File: config.mk
export PLATFORM = asap7
export DESIGN_NAME = run_ctrl
export DESIGN_NICKNAME = d
export VERILOG_FILES = /design/src/rtl/run_ctrl_pkg.sv /design/src/rtl/run_ctrl_sat_counter.sv /design/src/rtl/run_ctrl.sv
export SDC_FILE = /design/constraint.sdc
export NUM_CORES = 1
export LEC_CHECK = 0
export BUFFER_PORTS_ARGS = -buffer_cell BUFx4_ASAP7_75t_R
export CAP_MARGIN = 30
export CORE_MARGIN = 2
export CORE_UTILIZATION = 60
export CORNER = WC
export DETAILED_ROUTE_END_ITERATION = 10
export PLACE_DENSITY = 0.85
export SYNTH_ARGS = -nofsm -noshare
export SYNTH_HDL_FRONTEND = slang
export SYNTH_SLANG_ARGS = --single-unit
File: constraint.sdc
# times in ps, capacitances in fF
create_clock -name clk -period 710 [get_ports clk]
set_clock_uncertainty 15 [all_clocks]
set_input_delay 0 -clock clk [delete_from_list [all_inputs] [get_ports clk]]
set_output_delay 0 -clock clk [all_outputs]
set_load 1 [all_outputs]
File: src/rtl/run_ctrl_pkg.sv
// Shared types and default configuration for the run controller.
// The state encoding is fixed here so the top and any debug tooling agree on it.
package run_ctrl_pkg;

  localparam int unsigned RST_CYCLES_DEF = 2;
  localparam int unsigned MAX_CYCLES_DEF = 4095;
  localparam int unsigned CNT_W_DEF      = 16;
  localparam int unsigned RST_CNT_W      = 4;

  typedef enum logic [1:0] {
    ST_IDLE = 2'd0,
    ST_CRST = 2'd1,
    ST_RUN  = 2'd2,
    ST_FIN  = 2'd3
  } state_t;

endpackage

File: src/rtl/run_ctrl_sat_counter.sv
// Up-counter with synchronous clear that sticks at all-ones instead of wrapping.
// Used for the RUN-cycle count of the run controller.
module sat_counter #(
  parameter int unsigned W = 16
) (
  input  logic         clk,
  input  logic         reset,
  input  logic         clear,
  input  logic         enable,
  output logic [W-1:0] count
);

  always_ff @(posedge clk) begin
    // NOTE: non-blocking (<=) for all flop state so every register samples pre-edge values.
    if (reset || clear) begin
      count <= '0;
    end else if (enable && (count != '1)) begin
      count <= count + W'(1);
    end
  end

endmodule

File: src/rtl/run_ctrl.sv
// Run controller: sequences core reset, a budgeted run window and a done/req
// four-phase handshake. All outputs are decoded from registered state.
module run_ctrl
  import run_ctrl_pkg::*;
#(
  parameter int unsigned RST_CYCLES = RST_CYCLES_DEF,
  parameter int unsigned MAX_CYCLES = MAX_CYCLES_DEF,
  parameter int unsigned CNT_W      = CNT_W_DEF
) (
  input  logic             clk,
  input  logic             reset,
  input  logic             req,
  input  logic             core_done,
  output logic             core_reset,
  output logic             core_run,
  output logic             busy,
  output logic             done,
  output logic             timeout,
  output logic [CNT_W-1:0] cycle_count
);

  localparam logic [1:0] S_IDLE = ST_IDLE;
  localparam logic [1:0] S_CRST = ST_CRST;
  localparam logic [1:0] S_RUN  = ST_RUN;
  localparam logic [1:0] S_FIN  = ST_FIN;

  localparam logic [RST_CNT_W-1:0] RST_LOAD = RST_CNT_W'(RST_CYCLES);

  // Budget fires on the edge where the count becomes MAX_CYCLES, i.e. while it still reads MAX_CYCLES-1.
  localparam int unsigned      LAST_RUN_I = (MAX_CYCLES == 0) ? 0 : MAX_CYCLES - 1;
  localparam logic [CNT_W-1:0] LAST_RUN   = CNT_W'(LAST_RUN_I);

  if ((RST_CYCLES < 1) || (RST_CYCLES > 15)) begin : g_bad_rst_cycles
    $error("run_ctrl: RST_CYCLES must be in 1..15");
  end
  if (64'(MAX_CYCLES) > ((64'(1) << CNT_W) - 64'(1))) begin : g_bad_max_cycles
    $error("run_ctrl: MAX_CYCLES exceeds the cycle_count range");
  end

  logic [1:0]           state;
  logic [RST_CNT_W-1:0] rst_cnt;
  logic                 start;
  logic                 run_en;
  logic                 budget_hit;

  assign start      = (state == S_IDLE) && req;
  assign run_en     = (state == S_RUN);
  assign budget_hit = (MAX_CYCLES != 0) && (cycle_count == LAST_RUN);

  always_ff @(posedge clk) begin
    if (reset) begin
      state   <= S_IDLE;
      rst_cnt <= '0;
      timeout <= 1'b0;
    end else begin
      case (state)
        S_IDLE: begin
          if (req) begin
            state   <= S_CRST;
            rst_cnt <= RST_LOAD;
            timeout <= 1'b0;
          end
        end
        S_CRST: begin
          if (rst_cnt == RST_CNT_W'(1)) begin
            state <= S_RUN;
          end else begin
            rst_cnt <= rst_cnt - RST_CNT_W'(1);
          end
        end
        S_RUN: begin
          // A program finishing on its last budgeted cycle is a clean finish, not a timeout.
          if (core_done) begin
            state   <= S_FIN;
            timeout <= 1'b0;
          end else if (budget_hit) begin
            state   <= S_FIN;
            timeout <= 1'b1;
          end
        end
        S_FIN: begin
          if (!req) begin
            state <= S_IDLE;
          end
        end
        default: state <= S_IDLE;
      endcase
    end
  end

  sat_counter #(
    .W(CNT_W)
  ) u_cycle_cnt (
    .clk   (clk),
    .reset (reset),
    .clear (start),
    .enable(run_en),
    .count (cycle_count)
  );

  // FIN releases core_reset so the halted core's state can be inspected.
  assign core_reset = (state == S_IDLE) || (state == S_CRST);
  assign core_run   = (state == S_RUN);
  assign busy       = (state == S_CRST) || (state == S_RUN);
  assign done       = (state == S_FIN);

endmodule

# Word-level counts from Yosys, hierarchy flattened
# Cells that the tools add are included.
[totals]
output_inout_bits = 21
reg_bits = 23
wordCells = 41
input_bits = 4
[classes]
add_sub_neg = 2
n_mux = 13
n_reduce_logical = 11
n_eq_ne = 11
[ops]
columns = ["op", "count"]
rows = [
  ["$add A16 B1 Y16 const B", 1],
  ["$eq A16 B12 Y1 const B", 1],
  ["$ne A16 B16 Y1 const B", 1],
  ["$mux W2", 5],
  ["$mux W4", 2],
  ["$ne A2 B2 Y1 const B", 4],
  ["$pmux W2 S4", 1],
  ["$pmux W4 S2", 1],
  ["$reduce_and A3 Y1", 2],
  ["$eq A2 B2 Y1 const B", 2],
  ["$eq A4 B1 Y1 const B", 1],
  ["$reduce_and A4 Y1", 1],
  ["$reduce_bool A2 Y1", 2],
  ["$sub A4 B1 Y4 const B", 1],
  ["$logic_or A1 B1 Y1", 3],
  ["$mux W1", 3],
  ["$ne A3 B3 Y1 const B", 1],
  ["$eq A2 B1 Y1 const B", 1],
  ["$logic_and A1 B1 Y1", 2],
  ["$logic_not A2 Y1", 1],
  ["$pmux W1 S2", 1],
]

# Depth between registers and ports, before layout
# Gate-level depths: netlist of the first run.
[depth]
word_depth = 4
mapped_depth = 6
depth_no_buf = 4

# Cells and area by module
# Synthesis of the first run repeated with hierarchy kept, for this count alone.
[hier_totals]
hier_cells = 162
area_unflattened_um2 = 20.295
[by_module_without_submodules]
columns = ["module", "instances", "area_each_um2", "cells_each"]
rows = [
  ["sat_counter", 1, 13.195, 105],
  ["run_ctrl", 1, 7.100, 57],
]

# Worst setup path after synthesis of the first run
# OpenSTA, ideal clock, no wires.
[synth_path]
path_kind = "reg2reg"
startpoint = "reg u_cycle_cnt.count[2]"
endpoint = "reg u_cycle_cnt.count[0]"
slack_ps = 305.0
path_stages_with_launch = 6
required_ps = 665.9
arrival_ps = 360.8
cell_sequence = "DFFHQNx1 > OR4x1 > BUFx6f > OR4x2 > NAND3x1 > AND3x2"
[synth_between]
elab_chain_cells = 2
[synth_lines]
columns = ["element", "line_no", "rtl"]
rows = [
  ["start: declaration", "run_ctrl_sat_counter.sv:10", "output logic [W-1:0] count"],
  ["start signal: assignment", "run_ctrl_sat_counter.sv:18", "count <= count + W'(1);"],
  ["$ne A16 B16 Y1", "run_ctrl_sat_counter.sv:17", "end else if (enable && (count != '1)) begin"],
  ["$logic_and A1 B1 Y1", "run_ctrl_sat_counter.sv:17", ""],
]
# Every way passes these cells.
# A chain may end at the register's enable or synchronous reset.

# Worst setup path in the final report of the first run
[layout_path]
startpoint = "reg state[1]"
endpoint = "reg u_cycle_cnt.count[10]"
[layout_between]
elab_chain_cells = 3
word_cells_on_any_way = 5
[layout_lines]
columns = ["element", "line_no", "rtl"]
rows = [
  ["start: declaration", "run_ctrl.sv:40", "logic [1:0] state;"],
  ["start signal: assignment", "run_ctrl.sv:52", "state <= S_IDLE;"],
  ["start signal: assignment", "run_ctrl.sv:59", "state <= S_CRST;"],
  ["start signal: assignment", "run_ctrl.sv:66", "state <= S_RUN;"],
  ["$logic_not A2 Y1", "run_ctrl.sv:46", "assign start = (state == S_IDLE) && req;"],
  ["$logic_and A1 B1 Y1", "run_ctrl.sv:46", ""],
  ["$logic_or A1 B1 Y1", "run_ctrl_sat_counter.sv:15", "if (reset || clear) begin"],
]
# Parallel ways exist; a longest one is shown, timed or not.

==> results_dict.tcl, run 1 <==
set metrics [dict create \
    required_ps 750 \
    layout_common_cells "24 x BUFx4, 23 x DFFHQNx1, 21 x INVx1, 13 x AND3x1" \
    drt_wl_total_microns 380 \
    cp-end-kind "flop" \
    start_util_pct 64.5 \
    m3_usage_pct 9.59 \
    io_buffer_count 24 \
    timing.final.ws_setup_ps 239 \
    p_leak_nw 315 \
    nets 184 \
    drive_gt1_share_pct 38.5 \
    slowest_delay_ps 158 \
    ys_warn_count 1 \
    critPathSlowestCell "DFFHQNx1" \
    cts_setup_buffers 0 \
    syn_avg_cell_area_sq_um 0.127 \
    ys_seq_area_share_pct 34.0 \
    core_area_sq_um 30.6 \
    io_pins 25 \
    fmax_mhz 2120 \
    layout_commonest_cell "BUFx4" \
    cap_violations 0 \
    wl_per_cell_microns 1.74 \
    min_period_over_period_pct 66.4 \
    cts-root-buf "BUFx2" \
    die_h_microns 9.74 \
    power_switching_mw 0.0197 \
    syn_to_final_growth_pct 16.3 \
    tightestPinTransition_ps 170 \
    fin_crit_ps 471 \
    ir_worst_vdd_mv 2.00 \
    row_count 20 \
    grt_pass1_vias 1418 \
    insertedDiodeCount 0 \
    drtPass1Iterations 2 \
    p_seq_share_pct 53.6 \
    swShare_pct 29.4 \
    syn_nets 160 \
    setup_tns_ps 0 \
    synth_cell_types 33 \
    path_buf_inv 1 \
    h-tree-depth 1 \
    hold_ws_ps 7.86 \
    syn_inst 156 \
    grt_pass1_wl_microns 635 \
    p_comb_share_pct 26.4 \
    routabilityCongestion 0.514 \
    slew_headroom_pct 46.9 \
    path_class "reg -> reg" \
    critical-path-top-delay-family "flip-flops" \
    cts_resized 0 \
    hold_violations 0 \
    grt_max_degree 17 \
    setup_viol 0 \
    worstPathArrival_ps 512 \
    rsz0062_at_grt "no" \
    clock-sinks 23 \
    clkTransAtPathRegs_ps 58 \
    clk_path_buf_depth 2 \
    nFillCells 163 \
    grt.m4_usage_pct 2.12 \
    place_ws_ps 248 \
    insertion_delay_ps 72 \
    num_vias 1489 \
    grt_use_m2_pct 10.8 \
    hold_path.class "in -> reg" \
    slew_viol_final 0 \
    syn_area_sq_um 19.7 \
    crit_chain "INVx1 > OA211x2 > NAND3x1 > OA211x2" \
    drc 0 \
    clkPwrFrac_pct 20.0 \
    worstSetupStartpointType "flop" \
    cpMostUsedCell "OA211x2" \
    gr-max-usage-layer "M2" \
    cell_internal_pwr_mw 0.0471 \
    fp.dieW_microns 9.74 \
    drtIter0Drc 61 \
    grt_usage_pct 4.86 \
    cts_buffers 3 \
    cts_tree "built" \
    drtAntennaViolNets 0 \
    overflow 0 \
    viasPerCell 6.80 \
    cp_max_fo 15 \
    ys_ff_latch 23 \
    p_per_area_nw_per_um2 2920 \
    ctsHoldBuffers 5 \
    status "finished, final reports clean" \
    die_area_sq_um 94.8 \
    post-dp-hpwl_microns 293 \
]
==> final cells by class <==
class	count	area (sq um)	share of cell area, %
multi-input cells	101	11.0	47.9
flip-flops and latches	23	6.71	29.2
repair buffers	29	2.81	12.3
well taps	40	1.17	5.08
inverters	22	0.977	4.25
clock buffers	4	0.292	1.27
==> synthesized netlist by cell type <==
cell type / number / area [sq um]
AND2x2: 7 / 0.612
AND3x1: 13 / 1.14
AND3x2: 1 / 0.102
AND4x1: 6 / 0.612
AND4x2: 1 / 0.117
AND5x1: 3 / 0.350
AO21x1: 9 / 0.787
AO31x2: 1 / 0.233
AOI21x1: 7 / 0.816
AOI221x1: 2 / 0.408
BUFx2: 4 / 0.292
BUFx3: 2 / 0.175
BUFx6f: 4 / 0.583
DFFHQNx1: 23 / 6.71
INVx1: 21 / 0.919
INVx2: 1 / 0.0583
NAND2x1: 3 / 0.262
NAND3x1: 3 / 0.481
NOR2x1: 5 / 0.437
NOR3x1: 4 / 0.642
OA211x2: 8 / 0.933
OA21x2: 6 / 0.612
OAI21x1: 1 / 0.117
OAI22x1: 1 / 0.146
OR2x2: 3 / 0.262
OR3x1: 4 / 0.350
OR3x2: 1 / 0.102
OR4x1: 4 / 0.408
OR4x2: 3 / 0.350
OR5x1: 1 / 0.117
OR5x2: 1 / 0.131
XNOR2x2: 2 / 0.321
XOR2x2: 1 / 0.160
==> worst register-to-register path: stages (launching register included) <==
cell	delay, ps
DFFHQNx1	158
INVx1	91
OA211x2	100
NAND3x1	45
OA211x2	48
==> state kept, by name, indices dropped and copies added (netlist names) <==
signal / cells
rst_cnt: 4
state: 2
timeout: 1
u_cycle_cnt.count: 16
==> logic make-up after synthesis <==
kind of cell / share of synthesized area (%)
AO/OA/AOI/OAI: 20.5
XOR/XNOR: 2.44
buffers and inverters: 10.3
flip-flops: 34.0
AND/OR/NAND/NOR: 32.8
==> through the flow <==
step | std cells | utilization, % | total power [mW] | instance area (sq um)
global placement | 210 | 72.9 | 0.0543 | 22.3
floorplan | 156 | - | 0.0512 | 19.7
global route | 219 | 75.0 | 0.0692 | 23.0
detailed placement | 210 | 72.9 | 0.0546 | 22.3
CTS | 219 | 75.0 | 0.0671 | 23.0
finish | 219 | 75.0 | 0.0672 | 23.0
==> final timing paths <==
| kind | startpoint | end | slack (ps) | depth (start not counted) |
|---|---|---|---|---|
| worst max-delay path | state[1]$_SDFFE_PP0P_ | u_cycle_cnt.count[10]$_SDFFE_PP0P_ | 239 | 4 |
| worst min-delay path | req | state[0]$_SDFFE_PP0P_ | 8 | 5 |
| worst max register to register | state[1]$_SDFFE_PP0P_ | u_cycle_cnt.count[10]$_SDFFE_PP0P_ | 239 | 4 |
| worst min register to register | u_cycle_cnt.count[6]$_SDFFE_PP0P_ | u_cycle_cnt.count[6]$_SDFFE_PP0P_ | 70 | 1 |
==> metal layers <==
| metal | wire length (microns) | share of wire, % |
|---|---|---|
| M7 | 0 | 0 |
| M6 | 0 | 0 |
| M5 | 3 | 0.79 |
| M4 | 38 | 10 |
| M3 | 189 | 50 |
| M2 | 148 | 39 |
==> power by group through the flow <==
stage	clock [mW]	combinational [mW]	sequential [mW]
5_1_grt	0.0143	0.0186	0.0362
6_report	0.0134	0.0177	0.0360
4_1_cts	0.0135	0.0177	0.0359
3_3_place_gp	0	0.0171	0.0372
3_5_place_dp	0	0.0173	0.0372
2_1_floorplan	0	0.0154	0.0358
Power figures use the tool's default switching activity.
==> run 2: changes to the inputs <==
Settings changed: CORE_UTILIZATION 60 to 51, PLACE_DENSITY 0.85 to 0.77.
Clock period 710 ps to 410 ps, I/O delays scaled along.
==> run 2 against run 1 <==
Against the previous run: final cell count increased by 11%; via count rose by 9.6%; clock power up 130%; maximum frequency increased by 20%; flip-flop and latch count unchanged; critical endpoint is now u_cycle_cnt.count[0]$_SDFFE_PP0P_; largest cell class unchanged.
==> results_dict.tcl, run 2 (same netlist as run 1, synthesis figures left out) <==
set metrics [dict create \
    worstSetupStartpointType "flop" \
    cts_setup_buffers 0 \
    worstPathArrival_ps 431 \
    drt_wl_total_microns 407 \
    io_buffer_count 24 \
    wl_m2_microns 144 \
    drive_gt1_share_pct 44.7 \
    p_comb_share_pct 27.8 \
    overflow 0 \
    grt_max_degree 14 \
    top_register "u_cycle_cnt.count" \
    post-dp-hpwl_microns 327 \
    setup_viol 0 \
    clk_path_buf_depth 2 \
    grt_pass1_wl_microns 655 \
    cts-root-buf "BUFx2" \
    status "finished, final reports clean" \
    drc 0 \
    power_switching_mw 0.0356 \
    nFillCells 201 \
    die_h_microns 10.2 \
    hold_ws_ps 6.25 \
    insertedDiodeCount 0 \
    p_per_area_nw_per_um2 5060 \
    drtIter0Drc 18 \
    final_cell_area_sq_um 24.7 \
    drtPass1Iterations 2 \
    io_pins 25 \
    p_seq_share_pct 48.0 \
    cts_tree "built" \
    viasPerCell 6.72 \
    rsz0062_at_grt "no" \
    p_leak_nw 348 \
    wl_m4_microns 23 \
    tightestPinTransition_ps 122 \
    hold_path.class "in -> reg" \
    slew_viol_final 0 \
    cts_resized 0 \
    multiInputGateArea_sq_um 11.0 \
    place_area_sq_um 23.9 \
    fmax_mhz 2540 \
    setup_tns_ps 0 \
    reg_top3 "u_cycle_cnt.count x16, rst_cnt x4, state x2" \
    hold_violations 0 \
    fin_crit_ps 394 \
    cts_buffers 3 \
    path_class "reg -> reg" \
    swShare_pct 28.5 \
    layout_commonest_cell "BUFx2" \
    layout_common_cells "28 x BUFx2, 24 x BUFx4, 23 x DFFHQNx1, 21 x INVx1, 13 x AND3x1" \
    drtAntennaViolNets 0 \
    ir_worst_vdd_mv 2.42 \
    clkPwrFrac_pct 24.3 \
    fp.dieW_microns 10.2 \
    syn_to_final_growth_pct 25.0 \
    largest_reg_flops 16 \
    seq_area_sq_um 6.71 \
    nets 204 \
    start_util_pct 54.0 \
    wl_m3_microns 226 \
    routed.top_layer "M5" \
    slew_headroom_pct 61.9 \
    place_ws_ps 28.0 \
    grt_usage_pct 4.81 \
    routabilityCongestion 0.507 \
    min_period_over_period_pct 96.2 \
    cap_violations 0 \
    h-tree-depth 1 \
    core_area_sq_um 36.6 \
    cp_max_fo 5 \
    grt_pass1_vias 1503 \
    insertion_delay_ps 74 \
    required_ps 447 \
    die_area_sq_um 104 \
    wl_per_cell_microns 1.67 \
    cell_internal_pwr_mw 0.0888 \
    cp-end-kind "flop" \
    row_count 22 \
    clkTransAtPathRegs_ps 65 \
    timing.final.ws_setup_ps 15.7 \
    clock-sinks 23 \
    num_vias 1632 \
]
==> run 2: worst max-delay path: stages, from the launching register on <==
cell      delay (ps)
DFFHQNx1          94
OR4x1             87
OR4x2             90
NAND3x1           40
AND3x2            46
==> run 2: layout make-up <==
type                    instances  area share [%]
flip-flops and latches         23            27.2
clock buffers                   4            1.71
well taps                      44            5.20
multi-input cells             101            44.6
repair buffers                 49            17.3
inverters                      22            3.96
==> run 2: final timing paths <==
kind	from	endpoint	slack, ps	depth (start not counted)
worst min register to register	u_cycle_cnt.count[15]$_SDFFE_PP0P_	u_cycle_cnt.count[15]$_SDFFE_PP0P_	87	2
worst max register to register	u_cycle_cnt.count[7]$_SDFFE_PP0P_	u_cycle_cnt.count[0]$_SDFFE_PP0P_	16	4
worst max-delay path	u_cycle_cnt.count[7]$_SDFFE_PP0P_	u_cycle_cnt.count[0]$_SDFFE_PP0P_	16	4
worst min-delay path	req	state[0]$_SDFFE_PP0P_	6	5
==> run 2: stage by stage <==
step	util, %	total power [mW]	std cells
after global routing	67.5	0.128	243
after detailed placement	65.3	0.0962	234
after CTS	67.5	0.125	243
after global placement	65.3	0.0956	234
after floorplan	-	0.0884	156
final	67.5	0.125	243
==> run 2: power by group through the flow <==
stage / Clock, mW / Combinational (mW) / Sequential (mW)
6_report: 0.0303 / 0.0347 / 0.0599
5_1_grt: 0.0319 / 0.0363 / 0.0601
4_1_cts: 0.0302 / 0.0347 / 0.0598
3_5_place_dp: 0 / 0.0341 / 0.0621
3_3_place_gp: 0 / 0.0335 / 0.0620
2_1_floorplan: 0 / 0.0265 / 0.0619
==> run 2: metal layers <==
metal | GRT usage (%) | vias to the layer above
M1 | - | 639
M2 | 9.54 | 901
M7 | 0 | -
M6 | 0 | 0
M3 | 10.9 | 70
M5 | 1.19 | 0
M4 | 1.35 | 22
==> run 2: repair_timing <==
action                                  CTS  global route
endpoints found under the setup margin    0             0
hold endpoints to repair                 12             0
hold buffers                              5             0
==> run 3: changes to the inputs <==
Clock period 410 ps to 330 ps, I/O delays scaled along.
==> run 3 against run 2 <==
Against the previous run: the run now ends with setup timing unresolved; clock-buffer cell count stayed put; largest cell class unchanged; sequential share of layout area is 4.1 points lower; highest routed layer unchanged; power is 36% higher; clock power hardly changed; critical path depth is 1 higher; die area stayed put; final area is 18% higher; worst hold slack better by 2.6 ps; worst setup slack worse by 67 ps; register-to-register slack worse by 67 ps; non-clock buffer count is 40 higher.
==> results_dict.tcl, run 3 (same netlist as run 1, synthesis figures left out) <==
set metrics [dict create \
    viasPerCell 6.67 \
    crit_chain "OR4x1 > BUFx3 > OR3x2 > AO21x1 > OA211x2" \
    setup_viol 23 \
    critPathSlowestCell "DFFHQNx1" \
    min_period_over_period_pct 115 \
    start_util_pct 54.0 \
    largest_reg_flops 16 \
    io_buffer_count 24 \
    slowest_delay_ps 97 \
    cts-root-buf "BUFx2" \
    drt_wl_total_microns 514 \
    syn_to_final_growth_pct 47.0 \
    p_leak_nw 457 \
    core_area_sq_um 36.6 \
    fin_crit_ps 381 \
    drive_gt1_share_pct 58.6 \
    worstPathArrival_ps 440 \
    gr-max-usage-layer "M3" \
    nets 244 \
    grt_pass1_vias 1635 \
    violations "setup timing" \
    drc 0 \
    cp_max_fo 5 \
    layout_common_cells "47 x BUFx2, 23 x DFFHQNx1, 20 x BUFx4, 17 x INVx1, 13 x BUFx3" \
    tightestPinTransition_ps 86.4 \
    cp-end-kind "flop" \
    place_ws_ps -43.1 \
    die_area_sq_um 104 \
    required_ps 389 \
    p_per_area_nw_per_um2 5850 \
    num_vias 1889 \
    worstSetupStartpointType "flop" \
    grt.m4_usage_pct 1.99 \
    clkTransAtPathRegs_ps 66 \
    ir_worst_vdd_mv 2.58 \
    status "complete, but fails checks" \
    cap_violations 0 \
    multiInputGateArea_sq_um 11.5 \
    drtIter0Drc 37 \
    routabilityCongestion 0.523 \
    overflow 0 \
    fp.dieW_microns 10.2 \
    h-tree-depth 1 \
    drtPass1Iterations 2 \
    grt_usage_pct 5.56 \
    slew_headroom_pct 73.0 \
    cts_buffers 3 \
    finalPower_mw 0.170 \
    grt_use_m2_pct 11.1 \
    nFillCells 167 \
    hold_path.class "in -> reg" \
    die_h_microns 10.2 \
    post-dp-hpwl_microns 359 \
    seq_area_sq_um 6.71 \
    rsz0062_at_grt "yes" \
    clk_path_buf_depth 2 \
    hold_violations 0 \
    layout_commonest_cell "BUFx2" \
    m3_usage_pct 11.8 \
    drtAntennaViolNets 0 \
    wl_per_cell_microns 1.82 \
    reg_top3 "u_cycle_cnt.count x16, rst_cnt x4, state x2" \
    grt_pass1_wl_microns 744 \
    row_count 22 \
    timing.final.ws_setup_ps -51.1 \
    io_pins 25 \
    insertion_delay_ps 75 \
    fmax_mhz 2620 \
    grt_max_degree 13 \
    cts_tree "built" \
    path_class "reg -> reg" \
    clock-sinks 23 \
    insertedDiodeCount 0 \
    slew_viol_final 0 \
    top_register "u_cycle_cnt.count" \
]
run 3: layout make-up:
| type | instances | share of cell area (%) |
|---|---|---|
| clock buffer | 4 | 1.01 |
| timing repair buffer | 89 | 28.1 |
| multi-input combinational | 101 | 39.7 |
| inverter | 22 | 3.67 |
| sequential | 23 | 23.1 |
| tap | 44 | 4.42 |
run 3: routing by layer:
metal | up-vias | routed length, microns
M1 | 718 | -
M7 | - | 0
M6 | 0 | 0
M4 | 29 | 44
M3 | 134 | 273
M5 | 0 | 20
M2 | 1008 | 176
run 3: final timing paths:
kind	endpoint	slack, ps	cells past startpoint	start
max	u_cycle_cnt.count[4]$_SDFFE_PP0P_	-51	5	u_cycle_cnt.count[14]$_SDFFE_PP0P_
min	state[0]$_SDFFE_PP0P_	9	5	req
max reg2reg	u_cycle_cnt.count[4]$_SDFFE_PP0P_	-51	5	u_cycle_cnt.count[14]$_SDFFE_PP0P_
min reg2reg	u_cycle_cnt.count[6]$_SDFFE_PP0P_	85	2	u_cycle_cnt.count[6]$_SDFFE_PP0P_
run 3: worst max-delay path: cells and delay by family, from the launching register on:
family,cells,cell delay [ps]
AO/OA/AOI/OAI,2,88
buffers and inverters,1,38
flip-flops,1,97
AND/OR/NAND/NOR,2,142
run 3: per-stage QoR:
stage               setup TNS [ps]  hold slack [ps]  cell area [sq um]  instances  utilization (%)
finish                        -612             8.86               29.0        283             79.3
CTS                           -606             3.61               27.7        273             75.7
global route                  -755             6.61               29.0        283             79.3
detailed placement            -502             48.0               25.6        257             70.1
global placement              -406             47.0               25.6        257             70.1
floorplan                     -628             6.22               19.8        156                -
run 3: power by group:
| group | switching [mW] | total [mW] | internal, mW | leakage (nW) |
|---|---|---|---|---|
| Clock | 0.0204 | 0.0301 | 0.00965 | 3.77 |
| Sequential | 0.00357 | 0.0744 | 0.0707 | 59.2 |
| Combinational | 0.0273 | 0.0653 | 0.0377 | 394 |
run 3: what timing repair did:
action,4_1_cts,5_1_grt
endpoints found under the hold margin,8,0
resized for setup,25,22
pin swaps,14,10
hold buffers,4,0
setup endpoints to repair,23,23
setup buffers,8,11
